File: src/rtl/text_cmd_sequencer.sv
// Command front end for the 8x8 text area: decodes 32-bit commands, forwards config
// strobes, owns the text cursor and sequences all port-A cell-RAM traffic.
module text_cmd_sequencer #(
   parameter int unsigned NUM_COLS   = 84,
   parameter int unsigned NUM_ROWS   = 64,
   parameter int unsigned FILL_CNT_W = 12
) (
   input  logic        i_cmd_clk,
   input  logic        i_rst_n,
   input  logic        i_cmd_valid,
   input  logic [31:0] i_cmd_data,
   output logic        o_cmd_ready,
   output logic        o_cfg_valid,
   output logic [31:0] o_cfg_data,
   output logic [12:0] o_ram_addr,
   output logic        o_ram_we,
   output logic [15:0] o_ram_wdata,
   input  logic [15:0] i_ram_rdata,
   output logic        o_rd_valid,
   output logic [15:0] o_rd_data,
   output logic [5:0]  o_cursor_row,
   output logic [6:0]  o_cursor_col
);

   localparam int unsigned COL_W = 7;
   localparam int unsigned ROW_W = 6;

   localparam logic [2:0] S_IDLE = 3'd0;
   localparam logic [2:0] S_CFG  = 3'd1;
   localparam logic [2:0] S_WRF  = 3'd2;
   localparam logic [2:0] S_RD   = 3'd3;
   localparam logic [2:0] S_MOD  = 3'd4;
   localparam logic [2:0] S_FILL = 3'd5;
   localparam logic [2:0] S_RBK  = 3'd6;

   logic [2:0]            r_state, w_state_nxt;
   logic                  r_ready, w_ready_nxt;
   logic [3:0]            r_op, w_op_nxt;
   logic [7:0]            r_fld, w_fld_nxt;
   logic [FILL_CNT_W-1:0] r_cnt, w_cnt_nxt;
   logic [ROW_W-1:0]      r_row, w_row_nxt, w_adv_row;
   logic [COL_W-1:0]      r_col, w_col_nxt, w_adv_col, w_set_col;
   logic [12:0]           r_addr, w_addr_nxt;
   logic                  r_we, w_we_nxt;
   logic [15:0]           r_wdata, w_wdata_nxt, w_merge;
   logic                  r_cfg_valid, w_cfg_valid_nxt;
   logic [31:0]           r_cfg_data, w_cfg_data_nxt;
   logic                  r_rd_valid, w_rd_valid_nxt;
   logic [15:0]           r_rd_data, w_rd_data_nxt;

   // Cursor advance: column first, then row, wrapping the whole screen to (0,0)
   always_comb begin
      w_adv_col = r_col + COL_W'(1);
      w_adv_row = r_row;
      if (r_col == COL_W'(NUM_COLS - 1)) begin
         w_adv_col = '0;
         w_adv_row = (r_row == ROW_W'(NUM_ROWS - 1)) ? '0 : r_row + ROW_W'(1);
      end
   end

   assign w_set_col = (i_cmd_data[22:16] >= COL_W'(NUM_COLS)) ? COL_W'(NUM_COLS - 1)
                                                             : i_cmd_data[22:16];

   // Read data only arrives in the MOD cycle, so the merged word bypasses the register
   always_comb begin
      case (r_op)
         4'h9:    w_merge = {r_fld[3:0], i_ram_rdata[11:0]};
         4'hA:    w_merge = {i_ram_rdata[15:12], r_fld[3:0], i_ram_rdata[7:0]};
         default: w_merge = {i_ram_rdata[15:8], r_fld};
      endcase
   end

   always_ff @(posedge i_cmd_clk or negedge i_rst_n) begin
      if (!i_rst_n) begin
         r_state     <= S_IDLE;
         r_ready     <= 1'b1;
         r_op        <= '0;
         r_fld       <= '0;
         r_cnt       <= '0;
         r_row       <= '0;
         r_col       <= '0;
         r_addr      <= '0;
         r_we        <= 1'b0;
         r_wdata     <= '0;
         r_cfg_valid <= 1'b0;
         r_cfg_data  <= '0;
         r_rd_valid  <= 1'b0;
         r_rd_data   <= '0;
      end else begin
         r_state     <= w_state_nxt;
         r_ready     <= w_ready_nxt;
         r_op        <= w_op_nxt;
         r_fld       <= w_fld_nxt;
         r_cnt       <= w_cnt_nxt;
         r_row       <= w_row_nxt;
         r_col       <= w_col_nxt;
         r_addr      <= w_addr_nxt;
         r_we        <= w_we_nxt;
         r_wdata     <= w_wdata_nxt;
         r_cfg_valid <= w_cfg_valid_nxt;
         r_cfg_data  <= w_cfg_data_nxt;
         r_rd_valid  <= w_rd_valid_nxt;
         r_rd_data   <= w_rd_data_nxt;
      end
   end

   always_comb begin
      w_state_nxt     = r_state;
      w_op_nxt        = r_op;
      w_fld_nxt       = r_fld;
      w_cnt_nxt       = r_cnt;
      w_row_nxt       = r_row;
      w_col_nxt       = r_col;
      w_addr_nxt      = r_addr;
      w_we_nxt        = 1'b0;
      w_wdata_nxt     = r_wdata;
      w_cfg_valid_nxt = 1'b0;
      w_cfg_data_nxt  = r_cfg_data;
      w_rd_valid_nxt  = 1'b0;
      w_rd_data_nxt   = r_rd_data;
      case (r_state)
         S_IDLE: begin
            if (i_cmd_valid) begin
               w_op_nxt  = i_cmd_data[31:28];
               w_fld_nxt = i_cmd_data[7:0];
               case (i_cmd_data[31:28])
                  4'h1, 4'h2, 4'h3, 4'h4, 4'h5, 4'h6: begin
                     w_state_nxt     = S_CFG;
                     w_cfg_valid_nxt = 1'b1;
                     w_cfg_data_nxt  = i_cmd_data;
                  end
                  4'h7: begin
                     w_row_nxt = i_cmd_data[5:0];
                     w_col_nxt = w_set_col;
                  end
                  4'h8: begin
                     w_state_nxt = S_WRF;
                     w_we_nxt    = 1'b1;
                     w_addr_nxt  = {r_col, r_row};
                     w_wdata_nxt = i_cmd_data[15:0];
                  end
                  4'h9, 4'hA, 4'hB, 4'hD: begin
                     w_state_nxt = S_RD;
                     w_addr_nxt  = {r_col, r_row};
                  end
                  4'hC: begin
                     if (i_cmd_data[16 +: FILL_CNT_W] != '0) begin
                        w_state_nxt = S_FILL;
                        w_we_nxt    = 1'b1;
                        w_addr_nxt  = {r_col, r_row};
                        w_wdata_nxt = i_cmd_data[15:0];
                        w_cnt_nxt   = i_cmd_data[16 +: FILL_CNT_W] - FILL_CNT_W'(1);
                     end
                  end
                  default: ;
               endcase
            end
         end
         S_CFG: w_state_nxt = S_IDLE;
         S_WRF: begin
            w_state_nxt = S_IDLE;
            w_row_nxt   = w_adv_row;
            w_col_nxt   = w_adv_col;
         end
         S_RD: begin
            if (r_op == 4'hD) begin
               w_state_nxt    = S_RBK;
               w_rd_valid_nxt = 1'b1;
            end else begin
               w_state_nxt = S_MOD;
               w_we_nxt    = 1'b1;
            end
         end
         S_MOD: begin
            w_state_nxt = S_IDLE;
            w_wdata_nxt = w_merge;
            w_row_nxt   = w_adv_row;
            w_col_nxt   = w_adv_col;
         end
         S_FILL: begin
            w_row_nxt = w_adv_row;
            w_col_nxt = w_adv_col;
            if (r_cnt == '0) begin
               w_state_nxt = S_IDLE;
            end else begin
               w_we_nxt   = 1'b1;
               w_addr_nxt = {w_adv_col, w_adv_row};
               w_cnt_nxt  = r_cnt - FILL_CNT_W'(1);
            end
         end
         S_RBK: begin
            w_state_nxt   = S_IDLE;
            w_rd_data_nxt = i_ram_rdata;
         end
         default: w_state_nxt = S_IDLE;
      endcase
   end

   assign w_ready_nxt = (w_state_nxt == S_IDLE);

   assign o_cmd_ready  = r_ready;
   assign o_cfg_valid  = r_cfg_valid;
   assign o_cfg_data   = r_cfg_data;
   assign o_ram_addr   = r_addr;
   assign o_ram_we     = r_we;
   assign o_ram_wdata  = (r_state == S_MOD) ? w_merge : r_wdata;
   assign o_rd_valid   = r_rd_valid;
   assign o_rd_data    = (r_state == S_RBK) ? i_ram_rdata : r_rd_data;
   assign o_cursor_row = r_row;
   assign o_cursor_col = r_col;

endmodule

File: config.mk
export PLATFORM = asap7
export DESIGN_NAME = text_cmd_sequencer
export DESIGN_NICKNAME = d
export VERILOG_FILES = /design/src/rtl/text_cmd_sequencer.sv
export SDC_FILE = /design/constraint.sdc
export NUM_CORES = 1
export LEC_CHECK = 0
export ABC_AREA = 1
export BUFFER_PORTS_ARGS = -buffer_cell BUFx2_ASAP7_75t_R
export CAP_MARGIN = 25
export CELL_PAD_IN_SITES_DETAIL_PLACEMENT = 0
export CELL_PAD_IN_SITES_GLOBAL_PLACEMENT = 1
export CORE_MARGIN = 1.5
export CORE_UTILIZATION = 49
export CORNER = BC
export CTS_BUF_LIST = BUFx8_ASAP7_75t_R
export CTS_CLUSTER_DIAMETER = 10
export DETAILED_ROUTE_END_ITERATION = 8
export GPL_TIMING_DRIVEN = 1
export PLACE_DENSITY_LB_ADDON = 0.1
export REMOVE_ABC_BUFFERS = 1
export SLEW_MARGIN = 30
export SYNTH_ARGS = -nofsm -noshare
export SYNTH_HDL_FRONTEND = slang
export SYNTH_SLANG_ARGS = --single-unit
File: constraint.sdc
# times in ps, capacitances in fF
create_clock -name i_cmd_clk -period 350 [get_ports i_cmd_clk]
set_input_delay 70 -clock i_cmd_clk [delete_from_list [all_inputs] [get_ports i_cmd_clk]]
set_output_delay 70 -clock i_cmd_clk [all_outputs]
set_load 2 [all_outputs]
==> results of run 1 <==
## cell families (layout without fill, tap and decap cells)
group                  Yosys count  count (layout)  share of synthesized area, %
AND/OR/NAND/NOR                222             222                          20.7
buffers and inverters          178             330                          9.35
other                            1             121                        0.0424
flip-flops                     121             121                          44.4
AO/OA/AOI/OAI                  243             243                          23.1
XOR/XNOR                        15              15                          2.35
## cell type report
| cell class | count | area share, % |
|---|---|---|
| Tie cell | 121 | 4.25 |
| Sequential cell | 121 | 36.9 |
| Clock inverter | 14 | 0.937 |
| Timing Repair Buffer | 160 | 9.67 |
| Inverter | 138 | 4.93 |
| Multi-Input combinational cell | 480 | 38.3 |
| Tap cell | 106 | 2.48 |
| Clock buffer | 18 | 2.53 |
## placed cells by master, fill, tap and decap left out, types with 18 or more instances in the layout
cell | Yosys | routed
BUFx2 | 31 | 143
AND2x2 | 23 | 23
OA21x2 | 28 | 28
TIEHIx1 | 1 | 121
BUFx8 | 0 | 18
DFFASRHQNx1 | 121 | 121
INVx1 | 133 | 133
AO21x1 | 150 | 150
AND3x1 | 67 | 67
NOR2x1 | 44 | 44
NAND2x1 | 53 | 52
OAI21x1 | 25 | 25
## per-layer routing
metal	share of wire [%]	wire length [um]	vias up
M2	41	945	4273
M7	0	0	-
M6	0	0	0
M1	-	-	2941
M5	3.6	84	0
M4	8.6	198	98
M3	47	1080	435
## state kept, by name (all words and copies together), names as in the netlist
signal,count
o_rd_valid,1
o_cfg_data,32
o_cursor_col,7
r_rd_data,16
r_state,3
r_cnt,12
r_op,4
r_wdata,16
o_cmd_ready,1
o_cfg_valid,1
r_fld,8
o_ram_addr,13
o_ram_we,1
o_cursor_row,6
## critical path, cell delays in order, from the launching register on
cell         delay [ps]
DFFASRHQNx1          45
INVx1                11
OR4x1                64
NAND2x2              39
OA211x2              28
AO21x1               13
BUFx2                16
## path summary, 6_finish.rpt
| kind | to | cells past startpoint |
|---|---|---|
| setup / recovery | o_ram_wdata[6] | 6 |
| hold / removal | r_rd_data[15] | 2 |
| setup reg to reg | o_cursor_row[2] | 9 |
| hold reg to reg | o_cursor_col[4] | 1 |
| max in group asynchronous | r_cnt[10] | 2 |
| min in group asynchronous | r_rd_data[3] | 1 |
## power breakdown
| group | switching [uW] | internal (uW) | leakage (uW) |
|---|---|---|---|
| Sequential | 0 | 309 | 0.0127 |
| Combinational | 45.8 | 18.0 | 0.0557 |
| Clock | 233 | 254 | 0.00359 |
| Total | 279 | 581 | 0.0719 |
## metrics by stage
step                cell area, sq um  total power (uW)  hold slack, ps  TNS [ps]
global route                     124               885            34.5         0
floorplan                        105               344            37.9      -232
finish                           124               860            35.8         0
CTS                              124               864            36.6         0
global placement                 120               380            39.4         0
detailed placement               120               380            39.3         0
## what timing repair did
action / in CTS / in global routing
setup endpoints to repair: 0 / 8
hold buffers: 0 / 0
resized for setup: 0 / 1
setup buffers: 0 / 0
==> impl_metrics.yaml, run 1 <==
status:
  status: "finished, final reports clean"
grt:
  grt_use_m2_pct: 22.6
  grt_max_degree: 61
  grt_pass1_wl_um: 3610
  top_usage_layer: "M2"
  m3_usage_pct: 17.4
  first_global_vias: 6987
  grt_usage_pct: 9.22
  use_m4_pct: 2.95
  grt.overflow.total: 0
final_layout:
  seq_area_sq_um: 45.9
  multiInputGateArea_sq_um: 47.7
  stdcell_count: 1158
  layout.nets: 1090
  antennaDiodeCount: 0
  fillers: 1265
  area_growth_pct: 20.6
  drive_gt1_share_pct: 28.2
  utilization_pct: 60.1
synth:
  ys_types: 36
  synth_ff_type: "DFFASRHQNx1"
  synth_top_area_share_pct: 44.4
  yosys.area.top_type: "DFFASRHQNx1"
  synthArstFlopShare_pct: 100
  synth_seq_cells: 121
  ys_seq_area_share_pct: 44.4
  synthTopCellsByCount: "150 x AO21x1, 133 x INVx1, 121 x DFFASRHQNx1, 67 x AND3x1, 53 x NAND2x1"
  yosys_warnings: 1
  synth_area_sq_um: 103
  synthTopCellsByArea: "DFFASRHQNx1 44%, AO21x1 13%, AND3x1 5.7%"
  syn_avg_cell_area_sq_um: 0.132
  yosysMostFrequentCell: "AO21x1"
  synthCells: 780
placed_design:
  hpwl_um: 1730
  place_congestion: 0.548
  port_buffers: 144
  pre_cts_ws_ps: 54.1
  placed_cells: 1126
timing:
  hold_viol_final: 0
  finalSetupViolations: 0
  slew_headroom_pct: 48.8
  max_freq_ghz: 2.96
  period_needed_ps: 337
  clock_skew_ps: 3.52
  drv_slew: 0
  fin_ws_ps: 12.6
  tightest_slew_ps: 164
  grt_setup_unrepaired: "false"
  period_share_pct: 96.4
worst_setup_path:
  cp.arrival_ps: 267
  regToRegStartpoint: "r_state[2]"
  rrSetupSlack_ps: 51
  worst_setup_path_end_kind: "primary output"
  worst-path-max-fanout: 17
  crit_path_start: "r_op[1]"
  crit_path_start_kind: "flop"
  critPathKind: "flop to primary output"
  worst_ep_required_time_ps: 280
clock_tree:
  ctsRootBufferMaster: "BUFx8"
  cts_tree: "done"
  clk_pin_slew_worst_paths_ps: 14
  cts_buffers: 17
  clock-sinks: 121
  clk_latency_ps: 49
  htree_levels: 4
  cts_buffer_depth: 2
die:
  core_sq_um: 207
  row_count: 53
  start_util_pct: 49.8
  dieArea_sq_um: 307
  die_y_um: 17.5
  boundaryPins: 145
  die_w_um: 17.5
detailed_routing:
  drc_errors: 0
  routedWlPerCell_um: 1.99
  viasPerCell: 6.69
  drt_iter0_drc: 164
  drtAntennaViolNets: 0
  drt_pre_antenna_iters: 4
  vias: 7747
  wirelength_um: 2310
hold_path:
  min_path_type: "primary input to flop"
  hp-start: "i_ram_rdata[15]"
power_and_ir_drop:
  p_leak_uw: 0.0719
  p_per_area_nw_per_um2: 6910
  ir_drop_v: 0.00304
flow_run:
  drv_cap: 0
Power figures use the tool's default switching activity.
==> run 2, diff against run 1 <==
==> constraint.sdc (replaced) <==
# times in ps, capacitances in fF
create_clock -name i_cmd_clk -period 350 [get_ports i_cmd_clk]
set_input_delay 52.5 -clock i_cmd_clk [delete_from_list [all_inputs] [get_ports i_cmd_clk]]
set_output_delay 52.5 -clock i_cmd_clk [all_outputs]
set_load 2 [all_outputs]
==> run 2 against run 1 <==
Against the previous run: first-iteration DRC count grew 10%; cell area grew 0.15%; die area unchanged; worst hold slack got worse by 19 ps; sequential cell count is the same; largest power group unchanged.
==> impl_metrics.yaml, run 2 (synthesis gave the netlist of run 1 again) <==
status:
  status: "finished, final reports clean"
hold_path:
  min_path_type: "primary input to async pin"
final_layout:
  fillers: 1204
  utilization_pct: 60.2
  final_common_cell: "AO21x1"
  layout.nets: 1092
  fin_area_sq_um: 125
  largest_reg_flops: 32
  drive_gt1_share_pct: 28.3
  area_growth_pct: 20.8
  stdcell_count: 1160
  layout_common_cells: "150 x AO21x1, 143 x BUFx2, 133 x INVx1"
  antennaDiodeCount: 0
detailed_routing:
  drc_errors: 0
  vias: 7792
  viasPerCell: 6.72
  m2_length_um: 949
  m4_length_um: 214
  topRoutingLayerUsed: "M5"
  drtAntennaViolNets: 0
  drt_pre_antenna_iters: 3
  wirelength_um: 2350
  routedWlPerCell_um: 2.03
  wl_m3_um: 1110
  drt_iter0_drc: 181
die:
  die_y_um: 17.5
  dieArea_sq_um: 307
  start_util_pct: 49.8
  boundaryPins: 145
  core_sq_um: 207
  die_w_um: 17.5
  row_count: 53
grt:
  grt_usage_pct: 9.34
  grt_pass1_wl_um: 3680
  first_global_vias: 7108
  grt.overflow.total: 0
  grt_max_degree: 57
timing:
  setup_tns_ps: 0
  fin_hold_ws_ps: 17.3
  grt_setup_unrepaired: "false"
  slew_headroom_pct: 51.5
  max_freq_ghz: 3.02
  tightest_slew_ps: 155
  period_share_pct: 94.6
  hold_viol_final: 0
  finalSetupViolations: 0
  period_needed_ps: 331
  drv_slew: 0
  clock_skew_ps: 2.93
placed_design:
  place_area_sq_um: 120
  place_congestion: 0.551
  port_buffers: 144
  placed_cells: 1125
  hpwl_um: 1770
clock_tree:
  cts_hold_buf: 0
  clock-sinks: 121
  cts_buffers: 17
  cts_tree: "done"
  clk_latency_ps: 47
  htree_levels: 4
  clk_pin_slew_worst_paths_ps: 13
  ctsRootBufferMaster: "BUFx8"
  cts_buffer_depth: 2
worst_setup_path:
  worst_setup_path_end_kind: "primary output"
  cp.arrival_ps: 279
  worst_ep_required_time_ps: 298
  crit_path_start_kind: "flop"
  critPathKind: "flop to primary output"
  worst-path-max-fanout: 17
flow_run:
  drv_cap: 0
power_and_ir_drop:
  p_per_area_nw_per_um2: 6900
  ir_drop_v: 0.00297
  p_leak_uw: 0.0722
## run 2: final timing paths
kind / start / end / slack [ps] / cells after the start
min: i_rst_n / o_cfg_data[15] / 17 / 1
min reg2reg: o_cursor_col[4] / o_cursor_col[4] / 40 / 1
max in group asynchronous: i_rst_n / r_wdata[12] / 228 / 2
max: r_op[1] / o_ram_wdata[2] / 19 / 6
min in group i_cmd_clk: i_ram_rdata[15] / r_rd_data[15] / 21 / 2
max reg2reg: r_state[1] / o_ram_addr[2] / 55 / 8
## run 2: where the power goes
part / switching [uW] / internal, uW
combinational: 45.6 / 17.6
clock: 233 / 254
sequential: 0 / 309
## run 2: worst max-delay path, stage by stage (launching register included)
cell and delay [ps]:
DFFASRHQNx1 46, INVx1 11, OR4x1 62, NAND2x1 50
OA211x2 30, AO21x1 13, BUFx2 16
## run 2: layout make-up
class	count	area (sq um)	share of cell area [%]
clock buffer	18	3.15	2.53
clock inverter	14	1.18	0.948
inverter	138	6.14	4.93
multi-input combinational	480	47.6	38.2
sequential	121	45.9	36.8
tap	106	3.09	2.48
tie	121	5.29	4.25
timing repair buffer	162	12.3	9.84
## run 2: layer usage
metal  track usage, %  up-vias
M5               2.69        0
M6                  0        0
M1                  -     2944
M3               17.7      459
M7                  0        -
M4               2.77       96
M2               22.8     4293
## run 2: metrics by stage
| stage | setup WS [ps] | power (uW) |
|---|---|---|
| final | 18.9 | 859 |
| after global routing | 6.80 | 886 |
| after CTS | 14.2 | 864 |
| after detailed placement | 61.6 | 379 |
| after global placement | 66.5 | 379 |
| after floorplan | -13.7 | 344 |
## run 2: repair_timing
action	in CTS	in global routing
setup endpoints to repair	0	1
setup buffers	0	3
gates resized for setup	0	0
==> run 3, diff against run 2 <==
--- a/config.mk
+++ b/config.mk
@@ -19,6 +19,7 @@
 export GPL_TIMING_DRIVEN = 1
 export PLACE_DENSITY_LB_ADDON = 0.1
 export REMOVE_ABC_BUFFERS = 1
+export SETUP_SLACK_MARGIN = 40.0
 export SLEW_MARGIN = 30
 export SYNTH_ARGS = -nofsm -noshare
 export SYNTH_HDL_FRONTEND = slang
==> run 3 against run 2 <==
Against the previous run: cell count fell by 0.17%; critical endpoint unchanged; combinational power barely moved; highest routed layer unchanged; sequential power about the same; sequential share of layout area is essentially flat; core utilization is essentially flat; count of clock-buffer cells in the layout is the same; power about the same.
==> impl_metrics.yaml, run 3 (synthesis gave the netlist of run 1 again) <==
status:
  status: "finished, final reports clean"
final_layout:
  antennaDiodeCount: 0
  largest_reg_flops: 32
  layout.nets: 1090
  layout_common_cells: "150 x AO21x1, 143 x BUFx2, 133 x INVx1"
  area_growth_pct: 20.8
  utilization_pct: 60.2
  fillers: 1200
  final_common_cell: "AO21x1"
  drive_gt1_share_pct: 28.5
clock_tree:
  ctsRootBufferMaster: "BUFx8"
  clk_latency_ps: 47
  htree_levels: 4
  cts_tree: "done"
  clk_pin_slew_worst_paths_ps: 13
  cts_hold_buf: 0
  cts_buffer_depth: 2
  cts_buffers: 17
  clock-sinks: 121
worst_setup_path:
  worst-path-max-fanout: 32
  cp.arrival_ps: 248
  crit_path_start_kind: "flop"
  critPathKind: "flop to primary output"
  worst_setup_path_end_kind: "primary output"
  worst_ep_required_time_ps: 298
detailed_routing:
  drc_errors: 0
  routedWlPerCell_um: 2.04
  vias: 7769
  drt_iter0_drc: 187
  wirelength_um: 2360
  topRoutingLayerUsed: "M5"
  viasPerCell: 6.71
  m2_length_um: 953
  drtAntennaViolNets: 0
  wl_m3_um: 1110
  m4_length_um: 210
  drt_pre_antenna_iters: 4
grt:
  grt_pass1_wl_um: 3680
  first_global_vias: 7111
  grt_max_degree: 57
  grt_usage_pct: 9.36
  grt.overflow.total: 0
timing:
  period_share_pct: 85.8
  drv_slew: 0
  slew_headroom_pct: 50.9
  setup_tns_ps: 0
  period_needed_ps: 300
  finalSetupViolations: 0
  tightest_slew_ps: 157
  max_freq_ghz: 3.33
  clock_skew_ps: 2.84
  grt_setup_unrepaired: "true"
  hold_viol_final: 0
die:
  die_w_um: 17.5
  dieArea_sq_um: 307
  start_util_pct: 49.8
  die_y_um: 17.5
  core_sq_um: 207
  boundaryPins: 145
  row_count: 53
power_and_ir_drop:
  pwr-share-comb_pct: 7.4
  pwr-share-clk_pct: 56.7
  p_switching_uw: 279
  p_per_area_nw_per_um2: 6900
  p_leak_uw: 0.0724
  seqPwrFrac_pct: 36.0
  internal_power_uw: 581
  ir_drop_v: 0.00297
  swShare_pct: 32.4
flow_run:
  drv_cap: 0
placed_design:
  port_buffers: 144
  place_congestion: 0.551
  hpwl_um: 1770
hold_path:
  min_path_type: "primary input to async pin"
==> run 3: changes by cell type in the layout (fill, tap and decap cells not counted) <==
cell     previous run  this run
BUFx3              16        13
NAND2x1            53        51
NAND2x2            10        12
OR4x1               7         5
OR4x2               0         2
BUFx5               0         1
INVx2               7         6
INVx3               2         3
==> run 3: worst max-delay path, cell delays in order, from the launching register on <==
cell	delay (ps)
DFFASRHQNx1	64
AND3x1	25
BUFx3	22
INVx1	14
BUFx5	29
AO21x1	23
BUFx2	16
==> run 3: layout make-up <==
cell class                      count  area, sq um  area share [%]
Multi-Input combinational cell    480         47.8            38.3
Sequential cell                   121         45.9            36.8
Timing Repair Buffer              160         12.1            9.72
Inverter                          138         6.15            4.94
Tie cell                          121         5.29            4.25
Clock buffer                       18         3.15            2.53
Tap cell                          106         3.09            2.48
Clock inverter                     14         1.18           0.948
==> run 3: final timing paths <==
check | from | to | slack, ps | cells after the start
max | r_state[1] | o_ram_wdata[2] | 50 | 6
min | i_rst_n | o_cfg_data[15] | 17 | 1
min reg2reg | o_cursor_col[4] | o_cursor_col[4] | 40 | 1
max in group asynchronous | i_rst_n | r_wdata[12] | 226 | 2
min in group i_cmd_clk | i_ram_rdata[12] | r_rd_data[12] | 20 | 2
max reg2reg | r_state[1] | o_ram_addr[2] | 54 | 8
==> run 3: per-layer routing <==
metal / up-vias / GRT usage (%)
M1: 2940 / -
M2: 4267 / 22.9
M3: 467 / 17.7
M4: 95 / 2.77
M5: 0 / 2.69
M6: 0 / 0
M7: - / 0
==> run 3: per-stage QoR <==
stage	hold WS (ps)	cell area [sq um]	worst slack [ps]	power, uW	cells
final	16.7	125	49.8	859	1158
after global routing	15.0	125	39.3	886	1158
after CTS	19.4	125	41.7	864	1158
after detailed placement	39.3	120	61.6	379	1125
after global placement	39.3	120	66.5	379	1125
after floorplan	26.7	105	-13.7	344	860
==> run 3: power by group through the flow <==
| stage | clock network, uW | logic, uW | registers, uW |
|---|---|---|---|
| finish | 487 | 63.5 | 309 |
| global route | 510 | 67.3 | 309 |
| CTS | 492 | 63.1 | 309 |
| detailed placement | 0 | 63.0 | 316 |
| global placement | 0 | 63.1 | 316 |
| floorplan | 0 | 27.2 | 316 |
==> run 3: timing repair <==
action,4_1_cts,5_1_grt
setup buffers,1,0
gates resized for setup,3,5
endpoints found under the setup margin,22,27
